File: config.mk
export PLATFORM = asap7
export DESIGN_NAME = weight_bank
export DESIGN_NICKNAME = d
export VERILOG_FILES = /design/src/rtl/weight_bank_pkg.sv /design/src/rtl/weight_tap_reg.sv /design/src/rtl/weight_bank.sv
export SDC_FILE = /design/constraint.sdc
export NUM_CORES = 1
export LEC_CHECK = 0
export ABC_CLOCK_PERIOD_IN_PS = 430
export BUFFER_PORTS_ARGS = -buffer_cell BUFx3_ASAP7_75t_R
export CAP_MARGIN = 20
export CORE_MARGIN = 2
export CORE_UTILIZATION = 50
export CORNER = TC
export DETAILED_ROUTE_END_ITERATION = 10
export PLACE_DENSITY = 0.71
export SKIP_LAST_GASP = 1
export SYNTH_ARGS = -nofsm -noshare
export SYNTH_HDL_FRONTEND = slang
export SYNTH_HIERARCHICAL = 1
export SYNTH_MINIMUM_KEEP_SIZE = 0
export SYNTH_SLANG_ARGS = --single-unit
export TNS_END_PERCENT = 1
File: constraint.sdc
# times in ps, capacitances in fF
create_clock -name iCLK -period 430 [get_ports iCLK]
set_input_delay 21.5 -clock iCLK [delete_from_list [all_inputs] [get_ports iCLK]]
set_output_delay 21.5 -clock iCLK [all_outputs]
set_load 5 [all_outputs]
File: src/rtl/weight_bank_pkg.sv
// Shared types and default sizing for the weight_bank slice.
// Latency: n/a (declarations only).
// Backpressure: n/a.
package weight_bank_pkg;

    // Burst-loader state; encodings are fixed so debug dumps stay comparable.
    typedef enum logic [1:0] {
        IDLE = 2'd0,
        LOAD = 2'd1,
        FULL = 2'd2
    } wbState_t;

    localparam int WB_DW   = 8;
    localparam int WB_NTAP = 25;

endpackage

File: src/rtl/weight_tap_reg.sv
// One tap of the bank: a shadow register written by the loader and an active
// register that copies the shadow on commit.
// Latency: 1 cycle for write to shadow, 1 cycle for commit to active.
// Backpressure: none.
//
// Ports: clk, rst (sync active-high), wr_en/d load the shadow register,
// commit copies shadow->active, shadow/active are the register outputs.
module weight_tap_reg
    import weight_bank_pkg::*;
#(
    parameter int DW = WB_DW
) (
    input  logic          clk,
    input  logic          rst,
    input  logic          wr_en,
    input  logic          commit,
    input  logic [DW-1:0] d,
    output logic [DW-1:0] shadow,
    output logic [DW-1:0] active
);

    // A coincident write and commit both act: active takes the pre-edge
    // shadow value, shadow takes the new data.
    always_ff @(posedge clk) begin
        if (rst) begin
            shadow <= '0;
            active <= '0;
        end else begin
            if (wr_en) begin
                shadow <= d;
            end
            if (commit) begin
                active <= shadow;
            end
        end
    end

endmodule

File: src/rtl/weight_bank.sv
// Double-buffered NTAP x DW coefficient bank: random or burst loads into a
// shadow bank, atomic one-cycle commit into the active bank driving oW.
// Latency: 1 cycle write->shadow, 1 cycle commit->oW; no backpressure.
//
// Ports: iCLK, iRST (sync active-high); loader iWren/iAddr/iWeight; iStart
// begins a burst at tap 0; iCommit copies shadow->active. oW is the active
// bank (tap k on [k*DW +: DW]); oBusy = burst running, oFull = burst done,
// oValid = committed at least once, oErr = sticky error (cleared by iStart).
// Optional: define WEIGHT_BANK_READBACK_EN to add iRdAddr/oRdData, a
// registered read of the shadow bank (out-of-range addresses return 0).
module weight_bank
    import weight_bank_pkg::*;
#(
    parameter int DW   = WB_DW,
    parameter int NTAP = WB_NTAP,
    parameter int AW   = (NTAP > 1) ? $clog2(NTAP) : 1
) (
    input  logic                iCLK,
    input  logic                iRST,
    input  logic                iWren,
    input  logic [AW-1:0]       iAddr,
    input  logic [DW-1:0]       iWeight,
    input  logic                iStart,
    input  logic                iCommit,
`ifdef WEIGHT_BANK_READBACK_EN
    input  logic [AW-1:0]       iRdAddr,
    output logic [DW-1:0]       oRdData,
`endif
    output logic [NTAP*DW-1:0]  oW,
    output logic                oBusy,
    output logic                oFull,
    output logic                oValid,
    output logic                oErr
);

    localparam int             AWX      = AW + 1;
    // One extra bit so NTAP itself is representable for the range check.
    localparam logic [AW:0]    NTAP_EXT = AWX'(NTAP);
    localparam logic [AW-1:0]  LAST     = AW'(NTAP - 1);

    wbState_t      state, stateNext;
    logic [AW-1:0] ptr, ptrNext;
    logic          valid, validNext;
    logic          err, errNext;

    logic          wrDo;
    logic [AW-1:0] wrAddr;
    logic          commitDo;
    logic          addrInRange;

    logic [DW-1:0] shadowArr [NTAP];

    assign addrInRange = ({1'b0, iAddr} < NTAP_EXT);

    always_ff @(posedge iCLK) begin
        if (iRST) begin
            state <= IDLE;
            ptr   <= '0;
            valid <= 1'b0;
            err   <= 1'b0;
        end else begin
            state <= stateNext;
            ptr   <= ptrNext;
            valid <= validNext;
            err   <= errNext;
        end
    end

    always_comb begin
        stateNext = state;
        ptrNext   = ptr;
        validNext = valid;
        errNext   = err;
        wrDo      = 1'b0;
        wrAddr    = iAddr;
        commitDo  = 1'b0;

        if (iStart) begin
            // Start wins over everything else, including a coincident commit.
            stateNext = LOAD;
            ptrNext   = '0;
            errNext   = 1'b0;
            if (iWren) begin
                wrDo   = 1'b1;
                wrAddr = '0;
                if (LAST == '0) begin
                    stateNext = FULL;
                end else begin
                    ptrNext = AW'(1);
                end
            end
        end else begin
            case (state)
                LOAD: begin
                    if (iWren) begin
                        wrDo   = 1'b1;
                        wrAddr = ptr;
                        if (ptr == LAST) begin
                            stateNext = FULL;
                            ptrNext   = '0;
                        end else begin
                            ptrNext = ptr + AW'(1);
                        end
                    end
                    // Committing a half-loaded kernel is refused, burst goes on.
                    if (iCommit) begin
                        errNext = 1'b1;
                    end
                end
                IDLE, FULL: begin
                    if (iWren) begin
                        if (addrInRange) begin
                            wrDo = 1'b1;
                        end else begin
                            errNext = 1'b1;
                        end
                    end
                    if (iCommit) begin
                        commitDo  = 1'b1;
                        validNext = 1'b1;
                        stateNext = IDLE;
                    end
                end
                default: begin
                    stateNext = IDLE;
                    ptrNext   = '0;
                end
            endcase
        end
    end

    for (genvar k = 0; k < NTAP; k++) begin : gTap
        logic tapWr;
        assign tapWr = wrDo && (wrAddr == AW'(k));

        weight_tap_reg #(
            .DW (DW)
        ) uTap (
            .clk    (iCLK),
            .rst    (iRST),
            .wr_en  (tapWr),
            .commit (commitDo),
            .d      (iWeight),
            .shadow (shadowArr[k]),
            .active (oW[k*DW +: DW])
        );
    end

    assign oBusy  = (state == LOAD);
    assign oFull  = (state == FULL);
    assign oValid = valid;
    assign oErr   = err;

`ifdef WEIGHT_BANK_READBACK_EN
    logic [DW-1:0] rdMux;

    // Decoding by equality leaves out-of-range addresses at the 0 default.
    always_comb begin
        rdMux = '0;
        for (int k = 0; k < NTAP; k++) begin
            if (iRdAddr == AW'(k)) begin
                rdMux = shadowArr[k];
            end
        end
    end

    always_ff @(posedge iCLK) begin
        if (iRST) begin
            oRdData <= '0;
        end else begin
            oRdData <= rdMux;
        end
    end
`endif

endmodule
# Word level (Yosys, flattened, before mapping)
# Index checks and enable logic that the tools add are counted.
[totals]
output_inout_bits = 204
elab_cells = 156
inputBits = 18
reg_bits = 409
[op_classes]
n_lt_le_gt_ge = 1
bitwise = 1
addsub = 1
n_reduce_logical = 35
eq_ne = 37
muxes = 26
[ops]
columns = ["cell", "n"]
rows = [
  ["$eq A5 B5 Y1 const B", 10],
  ["$eq A5 B4 Y1 const B", 8],
  ["$mux W5", 7],
  ["$logic_and A1 B1 Y1", 25],
  ["$eq A5 B3 Y1 const B", 4],
  ["$mux W1", 12],
  ["$ne A2 B2 Y1 const B", 6],
  ["$eq A5 B2 Y1 const B", 2],
  ["$pmux W5 S2", 1],
  ["$reduce_and A3 Y1", 3],
  ["$mux W2", 3],
  ["$ne A3 B3 Y1 const B", 2],
  ["$add A5 B1 Y5 const B", 1],
  ["$eq A5 B1 Y1 const B", 1],
  ["$logic_not A5 Y1", 1],
  ["$lt A5 B5 Y1 const B", 1],
  ["$pmux W1 S2", 2],
  ["$pmux W2 S2", 1],
  ["$reduce_and A4 Y1", 1],
  ["$reduce_or A2 Y1", 2],
  ["$ne A3 B2 Y1 const B", 1],
  ["$eq A2 B1 Y1 const B", 1],
  ["$eq A2 B2 Y1 const B", 1],
  ["$logic_not A2 Y1", 1],
  ["other kinds (4)", 4],
]

# Depth between registers and ports, before layout
# Gate-level depths: netlist of run 1.
[logic_depth]
word_depth = 6
mapped_depth = 10
mapped_depth_nobuf = 7

# Modules after synthesis
# Netlist of run 1, hierarchy kept.
[modules_own_cells]
columns = ["module", "n_inst", "seq_area_each_um2", "cells_per_inst", "area_each_um2"]
rows = [
  ["weight_tap_reg", 25, 4.666, 77, 9.871],
  ["weight_bank", 1, 2.624, 124, 13.632],
]

# Worst setup path after synthesis of run 1
# Ideal clock, no wire load.
[synth_timing]
path_type = "reg2reg"
from = "register state[0]"
to = "register gTap[0].uTap.active[5]"
setup_time_ps = 6.8
setup_slack_ps = 70.3
t_arrival_ps = 353.0
path_stages_with_launch = 7
path_buffers = 3
required_ps = 423.2
period_less_slack_ps = 359.7
cell_sequence = "DFFHQNx1 > BUFx2 > AND3x1 > BUFx6f > BUFx12f > NAND2x1 > OA211x2"
[synth_via]
elab_chain_cells = 4
elab_cells_between_ends = 5
classes_between = "1 x eq/ne; 2 x mux; 2 x reduce/logical"
[synth_lines]
columns = ["element", "line_no", "text"]
rows = [
  ["from (decl)", "weight_bank.sv:41", "wbState_t state, stateNext;"],
  ["from (signal assigned)", "weight_bank.sv:62", "state <= stateNext;"],
  ["$eq A2 B2 Y1 / $logic_not A2 Y1 (equally long branches)", "weight_bank.sv:93", "case (state)"],
  ["$reduce_or A2 Y1 *", "weight_bank.sv:93", ""],
  ["$mux W1 *", "weight_bank.sv:93", ""],
  ["$mux W1 *", "weight_bank.sv:78", "if (iStart) begin"],
  ["via commitDo", "weight_bank.sv:48", "logic commitDo;"],
  ["to (signal assigned)", "weight_tap_reg.sv:33", "active <= shadow;"],
  ["to (decl)", "weight_tap_reg.sv:19", "output logic [DW-1:0] active"],
]
# The timed path passes the listed nets; every way through them passes the cells marked *.
# A chain may end at the register's enable or synchronous reset.

# Worst setup path after layout of run 1
[layout_timing]
from = "register state[1]"
to = "register gTap[19].uTap.shadow[4]"
[layout_via]
elab_chain_cells = 5
elab_cells_between_ends = 10
classes_between = "3 x eq/ne; 4 x mux; 3 x reduce/logical"
[layout_lines]
columns = ["element", "line_no", "text"]
rows = [
  ["$eq A2 B1 Y1 (tied with other cells)", "weight_bank.sv:93", ""],
  ["$mux W5 / $reduce_or A2 Y1 (equally long branches)", "weight_bank.sv:93", ""],
  ["$mux W5 / $pmux W1 S2 (equally long branches)", "weight_bank.sv:78, weight_bank.sv:93", ""],
  ["$eq A5 B5 Y1 / $mux W1 (equally long branches)", "weight_bank.sv:134, weight_bank.sv:78", ""],
  ["$logic_and A1 B1 Y1 *", "weight_bank.sv:134", "assign tapWr = wrDo && (wrAddr == AW'(k));"],
  ["via gTap[19].tapWr", "weight_bank.sv:133", "logic tapWr;"],
  ["to (signal assigned)", "weight_tap_reg.sv:26", "shadow <= '0;"],
  ["to (signal assigned)", "weight_tap_reg.sv:30", "shadow <= d;"],
  ["to (decl)", "weight_tap_reg.sv:18", "output logic [DW-1:0] shadow,"],
]
# Marks and branches as above.

==> metrics.md, run 1 <==
| Metric | Value |
|---|---|
| Status | `finished clean` |
| Req. time, crit path | `514 ps` |
| CP Max Fanout | `14` |
| Worst min path class | `in2reg` |
| Critical Path, Cell by Cell | `INVx2, OA211x2, AO221x1, NOR2x1, AND3x1, BUFx3, NOR2x1, OA21x2` |
| Reg2Reg Setup Slack | `between 30 and 40 ps` |
| Setup_tns | `0 ps` |
| M4 WL post-DR | `442 um` |
| Clock slew at reported path FFs | `18 ps` |
| Final hold vios | `0` |
| CP Launch Type | `flip-flop` |
| Row cnt | `82` |
| Final std cells w/o fill | `2,208` |
| Post-route cell area | `between 200 and 300 um2` |
| Die W | `26.4 um` |
| CTS tree | `built` |
| Worst path most repeated cell | `NOR2x1` |
| CTS HTree Levels | `1` |
| Leak Pwr | `approximately 290 nW` |
| Slew headroom | `39.6%` |
| Logic pwr share | `12.5%` |
| Clock power share | `35.8%` |
| Hpwl dp | `approximately 3.3 mm` |
| Sequential share of power | `between 50 and 60%` |
| Ys Warns | `57` |
| Routability cong. | `0.556` |
| Max Cap Violations | `0` |
| Period utilization | `about nine tenths` |
| Worst slew pin tran | `193 ps` |
| TritonCTS Buffers | `22` |
| Global-route wire length before repair | `7.55 mm` |
| Clock Latency Late Sink | `94 ps` |
| Die area | `699 um2` |
| Wire length on M3 | `2.31 mm` |
| Final nets | `2,048` |
| Vias per cell | `7.01` |
| Average size of a mapped cell | `0.136 um2` |
| Filler cells | `2,417` |
| Worst Path Arrival | `480 ps` |
| M2 WL | `2.07 mm` |
| Drt total wl | `4.95 mm` |
| Vias in the first global route | `13,614` |
| Postcts setup bufs | `0` |
| Final setup fails | `0` |
| Clock skew | `9.50 ps` |
| Antenna Violating Nets Remaining | `0` |
| Max rail drop VDD | `4.11 mV` |
| CP max stage delay | `between 80 and 90 ps` |
| Cells on worst reg2reg path | `8` |
| Clock sinks | `409` |
| Worst r2r dst | `gTap[19].uTap/shadow[4]` |
| Longest Clk Path Bufs | `3` |
| DRT Pass-1 Iters | `4` |
| Kind of critical path | `reg2reg` |
| Max Fclk | `2.53 GHz` |
| Initial DRC count | `401` |
| Worst r2r src | `state[1]` |
| Core area | `495 um2` |
| Starting density of the core | `50.8%` |
| Multi-input logic area | `between 100 and 150 um2` |
| FF/Latch Area | `approximately 120 um2` |
| RSZ-0062 raised after global routing | `no` |
| Gr usage total | `under 10%` |
| GRT Residual Overflow | `0` |
| Largest net degree at the start of global routing | `77` |
| Fraction of layout cells with a size suffix above 1 | `45.5%` |
| ANT cells | `0` |
| Critical Path Sink Type | `flip-flop` |
| Die extent in y | `26.4 um` |
| DR WL/cell | `2.24 um` |
| Root Buffer | `BUFx8` |
| Crit path from | `state[1]` |
| Slowest-stage cell, CP | `DFFHQNx1` |
| PwrDens | `8480 nW/um2` |
| Placed cells | `around 2,200` |
| Synthesized Nets | `1,867` |
| Post-Syn Area | `around 250 um2` |
| Post-DP Area | `263 um2` |
| Switch Pwr | `0.575 mW` |
| Vias | `15,483` |
| Worst setup endpoint | `gTap[19].uTap/shadow[4]` |
| Internal | `1.74 mW` |
| Slew Viols, Final | `0` |
| Sw frac | `24.8%` |
| I/O pin cnt | `222` |
| PortBufs | `~220` |
| Min Clock Period, post-route | `396 ps` |
| Area Growth Syn to Fin | `8.44%` |
| DRC errors left | `0` |
| Mapped Cells | `1,849` |
## state kept, by name, summed over array words and instances (netlist names)
signal / count
gTap.uTap/active: 200
gTap.uTap/shadow: 200
ptr: 5
state: 2
oErr: 1
oValid: 1
## placed cells by master (no fill, tap or decap), drive strengths merged, types with 2 or more instances in the layout
| cell type | count |
|---|---|
| AOI21 | 3 |
| NAND2 | 206 |
| AND2 | 207 |
| BUF | 299 |
| AO21 | 6 |
| OA211 | 206 |
| AO221 | 5 |
| NOR2 | 206 |
| AND3 | 31 |
| DFFHQN | 409 |
| INV | 243 |
| AOI211 | 2 |
| OR3 | 5 |
| OA21 | 203 |
| AND4 | 6 |
| AOI221 | 2 |
## cell type report
class                           count  share of cell area [%]
Sequential cell                   409                    43.7
Multi-Input combinational cell   1093                    38.8
Timing Repair Buffer              264                    8.46
Inverter                          240                    3.87
Clock buffer                       35                    3.34
Tap cell                          164                    1.75
Clock inverter                      3                   0.107
## power by group through the flow
stage	logic, mW	registers (mW)	clock network [mW]
3_3_place_gp	0.288	1.24	0
3_5_place_dp	0.289	1.24	0
5_1_grt	0.304	1.19	0.868
6_report	0.289	1.20	0.829
4_1_cts	0.292	1.20	0.839
2_1_floorplan	0.230	1.23	0
## per-stage QoR
stage | hold WS (ps) | setup slack (ps) | util, % | power (mW)
detailed placement | 64.1 | 37.2 | 53.1 | 1.52
global placement | 63.8 | 45.8 | 53.1 | 1.52
global route | 0.428 | 12.8 | 55.1 | 2.37
finish | 2.01 | 34.5 | 55.1 | 2.31
CTS | 0.289 | 34.5 | 55.1 | 2.33
floorplan | 42.7 | 70.5 | - | 1.46
## worst min path at each step
stage	slack, ps	cells after the start	end	startpoint
final	2	3	gTap[14].uTap/shadow[1]	iWeight[1]
after global routing	0.4	3	gTap[14].uTap/shadow[1]	iWeight[1]
after CTS	0.3	3	gTap[3].uTap/shadow[7]	iWeight[7]
after detailed placement	64	3	state[0]	iStart
after global placement	64	3	state[0]	iStart
after floorplan	43	2	ptr[1]	iRST
## layer usage
| layer | vias up | share of wire [%] | track usage (%) |
|---|---|---|---|
| M1 | 6282 | - | - |
| M2 | 8335 | 42 | 20.1 |
| M3 | 713 | 47 | 16.1 |
| M4 | 153 | 8.9 | 2.48 |
| M5 | 0 | 2.7 | 1.52 |
| M6 | 0 | 0 | 0 |
| M7 | - | 0 | 0 |
## timing repair
| item | 4_1_cts | 5_1_grt |
|---|---|---|
| resized for setup | 0 | 0 |
| hold endpoints to repair | 10 | 0 |
| hold buffers | 12 | 0 |
## worst max-delay path: cells and delay by family, from the launching register on
kind | cells | cell delay (ps)
flip-flops | 1 | 81
buffers and inverters | 2 | 67
AND/OR/NAND/NOR | 3 | 126
AO/OA/AOI/OAI | 3 | 105
No activity file was read; power rests on OpenSTA's default activity.
==> run 2: changes to the inputs <==
--- a/config.mk
+++ b/config.mk
@@ -5,14 +5,17 @@
 export SDC_FILE = /design/constraint.sdc
 export NUM_CORES = 1
 export LEC_CHECK = 0
+export ABC_AREA = 1
 export ABC_CLOCK_PERIOD_IN_PS = 430
 export BUFFER_PORTS_ARGS = -buffer_cell BUFx3_ASAP7_75t_R
 export CAP_MARGIN = 20
-export CORE_MARGIN = 2
-export CORE_UTILIZATION = 50
+export CELL_PAD_IN_SITES_DETAIL_PLACEMENT = 0
+export CELL_PAD_IN_SITES_GLOBAL_PLACEMENT = 1
+export CORE_MARGIN = 1
+export CORE_UTILIZATION = 48
 export CORNER = TC
 export DETAILED_ROUTE_END_ITERATION = 10
-export PLACE_DENSITY = 0.71
+export PLACE_DENSITY_LB_ADDON = 0.1
 export SKIP_LAST_GASP = 1
 export SYNTH_ARGS = -nofsm -noshare
 export SYNTH_HDL_FRONTEND = slang
==> run 2 against run 1 <==
Net effect: clock power grew 5.8%; wire length grew 10%; utilization shrank 2.3 points; sequential power is essentially flat; via count grew 12%; sequential cell count is the same; cell area grew 21%; first-iteration DRC count shrank 34%; register-to-register slack gained 8 ps; hold slack gained 5.1 ps; global-route usage grew 0.80 points; synthesized area grew 20%.
==> metrics.md, run 2 <==
| Metric | Value |
|---|---|
| Status | `finished clean` |
| Filler cells | `between 3,000 and 4,000` |
| Yosys top cell area share | `39.5%` |
| Buf/Inv on CP | `2` |
| Worst min path class | `in2reg` |
| Worst slew pin tran | `193 ps` |
| GRT Residual Overflow | `0` |
| Simple-gate share of the synthesized area | `30.7%` |
| Worst r2r dst | `gTap[2].uTap/shadow[6]` |
| Seq cells post-synth | `about 400` |
| Clock sinks | `409` |
| Final hold vios | `0` |
| Multi-input logic area | `145 um2` |
| Final nets | `2,530` |
| Gr usage total | `9.03%` |
| CTS tree | `built` |
| CTS HTree Levels | `1` |
| Vias in the first global route | `16,628` |
| Crit path depth | `10` |
| Postcts setup bufs | `0` |
| Ys Warns | `57` |
| Clock slew at reported path FFs | `around 17 ps` |
| Core area | `622 um2` |
| Final setup fails | `0` |
| Max Cap Violations | `0` |
| Largest net degree at the start of global routing | `61` |
| Hpwl dp | `3.75 mm` |
| Max rail drop VDD | `3.71 mV` |
| Die area | `734 um2` |
| Critical Path Sink Type | `flip-flop` |
| DRT Pass-1 Iters | `3` |
| Synth top area cells | `DFFHQNx1 (39%), OAI21x1 (16%), NOR2x2 (12%), NOR2x1 (11%), INVx1 (6.0%)` |
| Area Growth Syn to Fin | `8.84%` |
| Crit path max-delay family | `simple AND/OR/NAND/NOR gates` |
| DR WL/cell | `2.01 um` |
| Average size of a mapped cell | `around 0.13 um2` |
| Vias per cell | `6.36` |
| Sequential area share after synthesis | `roughly 39%` |
| Final design utilization | `52.8%` |
| Longest Clk Path Bufs | `3` |
| Mapped Cells | `around 2,300` |
| CP Launch Type | `flip-flop` |
| DRC errors left | `0` |
| Yosys top cell by area | `DFFHQNx1` |
| Worst Path Arrival | `~470 ps` |
| TritonCTS Buffers | `24` |
| Commonest non-fill, non-tap cell in the layout | `INVx1` |
| Adder-cell area share of the yosys netlist | `0%` |
| Worst path most repeated cell | `NOR2x1` |
| Slew Viols, Final | `0` |
| Max Fclk | `about 2.6 GHz` |
| Fraction of layout cells with a size suffix above 1 | `~33%` |
| Initial DRC count | `266` |
| Commonest cells after routing, fill and taps aside | `INVx1 (417), OAI21x1 (414), DFFHQNx1 (409)` |
| Routability cong. | `0.533` |
| Clock skew | `11.6 ps` |
| Slew headroom | `39.6%` |
| Root Buffer | `BUFx8` |
| Xor/xnor share of the synthesized area | `less than 1%` |
| I/O pin cnt | `222` |
| Synth cell types | `25` |
| Ys async rst share | `0%` |
| Kind of critical path | `reg2reg` |
| Crit path from | `state[0]` |
| Hold Slack | `7.10 ps` |
| Clock Latency Late Sink | `97 ps` |
| Main flop type after synthesis | `DFFHQNx1` |
| ANT cells | `0` |
| CP Max Fanout | `8` |
| Worst r2r src | `state[0]` |
| Post-route cell area | `329 um2` |
| Post-Syn Area | `just over 300 um2` |
| PortBufs | `~220` |
| Min Clock Period, post-route | `387 ps` |
| FF/Latch Area | `119 um2` |
| Leak Pwr | `322 nW` |
| CP max stage delay | `slightly above 80 ps` |
| Vias | `17,267` |
| Setup_tns | `0 ps` |
| Main combinational cell family by area after synthesis | `simple AND/OR/NAND/NOR gates` |
| Post-DP Area | `317 um2` |
| Antenna Violating Nets Remaining | `0` |
| Slowest-stage cell, CP | `DFFHQNx1` |
| Regs by FF count | `gTap.uTap/active: 200 flops, gTap.uTap/shadow: 200 flops, ptr: 5 flops` |
| Critical Path, Cell by Cell | `INVx4, AOI21x1, NOR2x1, AOI21x1, NOR2x1, NAND2x2, NOR2x1, BUFx3, OAI21x1, NOR2x2` |
| Starting density of the core | `roughly half` |
| Row cnt | `92` |
| Reg2Reg Setup Slack | `43 ps` |
| Compound-gate portion of the synthesized area | `17.1%` |
| Cells on worst reg2reg path | `10` |
| Synth top cells by count | `INVx1 (417), OAI21x1 (414), DFFHQNx1 (409)` |
| Worst setup endpoint | `gTap[2].uTap/shadow[6]` |
| Drt total wl | `5.45 mm` |
| Die extent in y | `27.1 um` |
| PwrDens | `around 7700 nW/um2` |
| Die W | `27.1 um` |
| Period utilization | `90.1%` |
| Cell with the most instances after synthesis | `INVx1` |
| Synthesized Nets | `2,295` |
| Req. time, crit path | `512 ps` |
| RSZ-0062 raised after global routing | `no` |
| Global-route wire length before repair | `8.64 mm` |
[run 2: cell count changes in the layout (fill, tap and decap cells not counted), moves of 6 or more]
cell     delta
AND3x1     -20
AND3x2     -10
AND4x1      -6
AOI21x1    +18
BUFx2      +14
INVx1     +179
INVx6      +49
NAND2x1   -187
NOR2x1    +177
NOR2x2    +252
NOR3x1      +8
OA211x2   -206
OA21x2    -201
OAI21x1   +414
[run 2: routing by layer]
metal  share of wire (%)  wire (um)  GRT usage (%)  vias up
M7                     0          0              0        -
M6                     0          0              0        0
M5                   2.3        126           1.50        2
M4                   6.0        327           1.99      157
M3                    48       2600           18.2      533
M2                    44       2400           22.2     9347
M1                     -          -              -     7228
[run 2: report_power, final]
part	internal [mW]	total, mW	switching [mW]
Sequential	1.20	1.21	0.0169
Clock	0.476	0.877	0.401
Combinational	0.143	0.436	0.293
[run 2: timing repair]
action                     in CTS  in global routing
setup endpoints to repair       0                  0
hold endpoints to repair       83                  0
gates resized for setup         0                  0
hold buffers                   25                  0
[run 2: layout make-up]
type,count,share of cell area (%)
multi-input cells,1320,44.0
clock buffers,37,2.95
repair buffers,286,7.64
clock inverters,6,0.133
flip-flops and latches,409,36.3
well taps,184,1.63
inverters,471,7.40
[run 2: how the worst min path moves through the flow]
stage,from,to,slack (ps),cells after the start
6_report,iWeight[5],gTap[22].uTap/shadow[5],7,4
2_1_floorplan,iRST,ptr[3],16,1
3_3_place_gp,oErr,oErr,54,1
4_1_cts,iWren,ptr[4],3,5
5_1_grt,iWeight[5],gTap[22].uTap/shadow[5],6,4
3_5_place_dp,oErr,oErr,54,1
[run 2: worst min-delay path: cells and delay by family]
| kind | cells | cell delay [ps] |
|---|---|---|
| and+or+nand+nor | 2 | 33 |
| buffers and inverters | 2 | 57 |
[run 2: metrics by stage]
step	cells	setup slack [ps]	total power, mW
final	2713	42.5	2.53
after global routing	2713	25.3	2.59
after CTS	2713	43.4	2.55
after detailed placement	2645	48.2	1.69
after global placement	2645	54.2	1.69
after floorplan	2277	81.0	1.61
[run 2: kinds of logic (layout without fill, tap and decap cells)]
kind of cell,count (synthesis),in the layout
XOR/XNOR,2,2
AO/OA/AOI/OAI,442,442
AND/OR/NAND/NOR,876,876
flip-flops,409,409
buffers and inverters,548,800
==> run 3: changes to the inputs <==
--- a/config.mk
+++ b/config.mk
@@ -16,6 +16,7 @@
 export CORNER = TC
 export DETAILED_ROUTE_END_ITERATION = 10
 export PLACE_DENSITY_LB_ADDON = 0.1
+export RECOVER_POWER = 25
 export SKIP_LAST_GASP = 1
 export SYNTH_ARGS = -nofsm -noshare
 export SYNTH_HDL_FRONTEND = slang
==> run 3 against run 2 <==
Net effect: wire length up 0.17%; global-route usage unchanged; utilization shrank 0.36 points; largest cell class unchanged.
==> metrics.md, run 3 (synthesized netlist as in run 2, its figures left out) <==
| Metric | Value |
|---|---|
| Status | `finished clean` |
| Area Growth Syn to Fin | `8.11%` |
| Req. time, crit path | `512 ps` |
| Final nets | `approximately 2,500` |
| Gr usage total | `~9%` |
| Max Fclk | `2.58 GHz` |
| Global-route wire length before repair | `~8.6 mm` |
| Critical Path Sink Type | `flip-flop` |
| GRT Residual Overflow | `0` |
| PwrDens | `7700 nW/um2` |
| Worst setup slack after layout | `around 42 ps` |
| Multi-input logic area | `145 um2` |
| Routability cong. | `0.533` |
| Vias per cell | `6.35` |
| Drt total wl | `5.46 mm` |
| Slew headroom | `39.6%` |
| Worst Path Arrival | `469 ps` |
| Min Clock Period, post-route | `around 390 ps` |
| Row cnt | `92` |
| DR WL/cell | `2.01 um` |
| Starting density of the core | `48.6%` |
| DRT Pass-1 Iters | `3` |
| Filler cells | `3,386` |
| CTS HTree Levels | `1` |
| Longest Clk Path Bufs | `3` |
| Post-place setup slack | `48.2 ps` |
| CP max stage delay | `82 ps` |
| Commonest cells after routing, fill and taps aside | `INVx1 (417), OAI21x1 (414), DFFHQNx1 (409)` |
| Vias in the first global route | `16,628` |
| Fraction of layout cells with a size suffix above 1 | `about 33%` |
| Postcts setup bufs | `0` |
| Die W | `27.1 um` |
| DRC errors left | `0` |
| ANT cells | `0` |
| Initial DRC count | `approximately 260` |
| Core area | `622 um2` |
| Antenna Violating Nets Remaining | `0` |
| Worst slew pin tran | `193 ps` |
| Pwr Total | `about 2.5 mW` |
| Slowest-stage cell, CP | `DFFHQNx1` |
| Commonest non-fill, non-tap cell in the layout | `INVx1` |
| Vias | `17,228` |
| Worst path most repeated cell | `NOR2x1` |
| Period utilization | `90.2%` |
| TritonCTS Buffers | `24` |
| Crit path max-delay family | `simple AND/OR/NAND/NOR gates` |
| CTS tree | `built` |
| Buf/Inv on CP | `2` |
| Hpwl dp | `approximately 3.8 mm` |
| Hold Slack | `7.59 ps` |
| Final setup fails | `0` |
| Die area | `~730 um2` |
| Leak Pwr | `roughly 310 nW` |
| Clock Latency Late Sink | `97 ps` |
| Regs by FF count | `gTap.uTap/active: 200 flops, gTap.uTap/shadow: 200 flops, ptr: 5 flops` |
| Largest net degree at the start of global routing | `~60` |
| CP Launch Type | `flip-flop` |
| Setup_tns | `0 ps` |
| Post-route cell area | `327 um2` |
| Final hold vios | `0` |
| Worst min path class | `in2reg` |
| Clock slew at reported path FFs | `17 ps` |
| RSZ-0062 raised after global routing | `no` |
| Max rail drop VDD | `3.71 mV` |
| I/O pin cnt | `222` |
| CP Max Fanout | `8` |
| PortBufs | `221` |
| Clock skew | `approximately 12 ps` |
| FF/Latch Area | `119 um2` |
| Slew Viols, Final | `0` |
| Critical Path, Cell by Cell | `INVx4, AOI21x1, NOR2x1, AOI21x1, NOR2x1, NAND2x2, NOR2x1, BUFx3, OAI21x1, NOR2x2` |
| Clock sinks | `409` |
| Root Buffer | `BUFx8` |
| Post-DP Area | `317 um2` |
| Kind of critical path | `reg2reg` |
| Die extent in y | `27.1 um` |
| Max Cap Violations | `0` |
-- run 3: cell types whose count changed in the layout (fill, tap and decap cells not counted) --
cell / previous run / this run
BUFx2: 29 / 182
BUFx3: 254 / 101
-- run 3: layout make-up --
type / instances / share of cell area [%]
multi-input cells: 1320 / 44.3
flip-flops and latches: 409 / 36.5
inverters: 471 / 7.45
repair buffers: 286 / 7.01
clock buffers: 37 / 2.97
well taps: 184 / 1.64
clock inverters: 6 / 0.134
-- run 3: report_power, final --
part	switching (mW)	total, mW	internal, mW
Clock	0.401	0.877	0.476
Combinational	0.292	0.425	0.133
Sequential	0.0169	1.21	1.20
-- run 3: path summary, 6_finish.rpt --
path / from / to / slack [ps] / cells after the start
worst min-delay path: iWeight[7] / gTap[20].uTap/shadow[7] / 8 / 4
worst max-delay path: state[0] / gTap[2].uTap/shadow[6] / 42 / 10
worst max register to register: state[0] / gTap[2].uTap/shadow[6] / 42 / 10
worst min register to register: gTap[1].uTap/shadow[0] / gTap[1].uTap/active[0] / 64 / 2
-- run 3: timing repair --
action	CTS	global route
endpoints found under the hold margin	83	0
resized for setup	0	0
hold buffers	25	0
-- run 3: through the flow --
step,util (%),cells
2_1_floorplan,-,2277
3_3_place_gp,50.9,2645
3_5_place_dp,50.9,2645
4_1_cts,52.8,2713
5_1_grt,52.5,2713
6_report,52.5,2713
-- run 3: layer usage --
metal	track usage (%)	up-vias	wire length, um
M7	0	-	0
M6	0	0	0
M5	1.50	2	123
M4	1.99	159	327
M3	18.2	525	2600
M2	22.2	9314	2400
M1	-	7228	-
-- run 3: worst reg2reg max path, stage delays in order, from the launching register on --
cell and delay (ps):
DFFHQNx1 82, INVx4 22, AOI21x1 38, NOR2x1 22, AOI21x1 25, NOR2x1 36, NAND2x2 33, NOR2x1 34
BUFx3 44, OAI21x1 25, NOR2x2 12
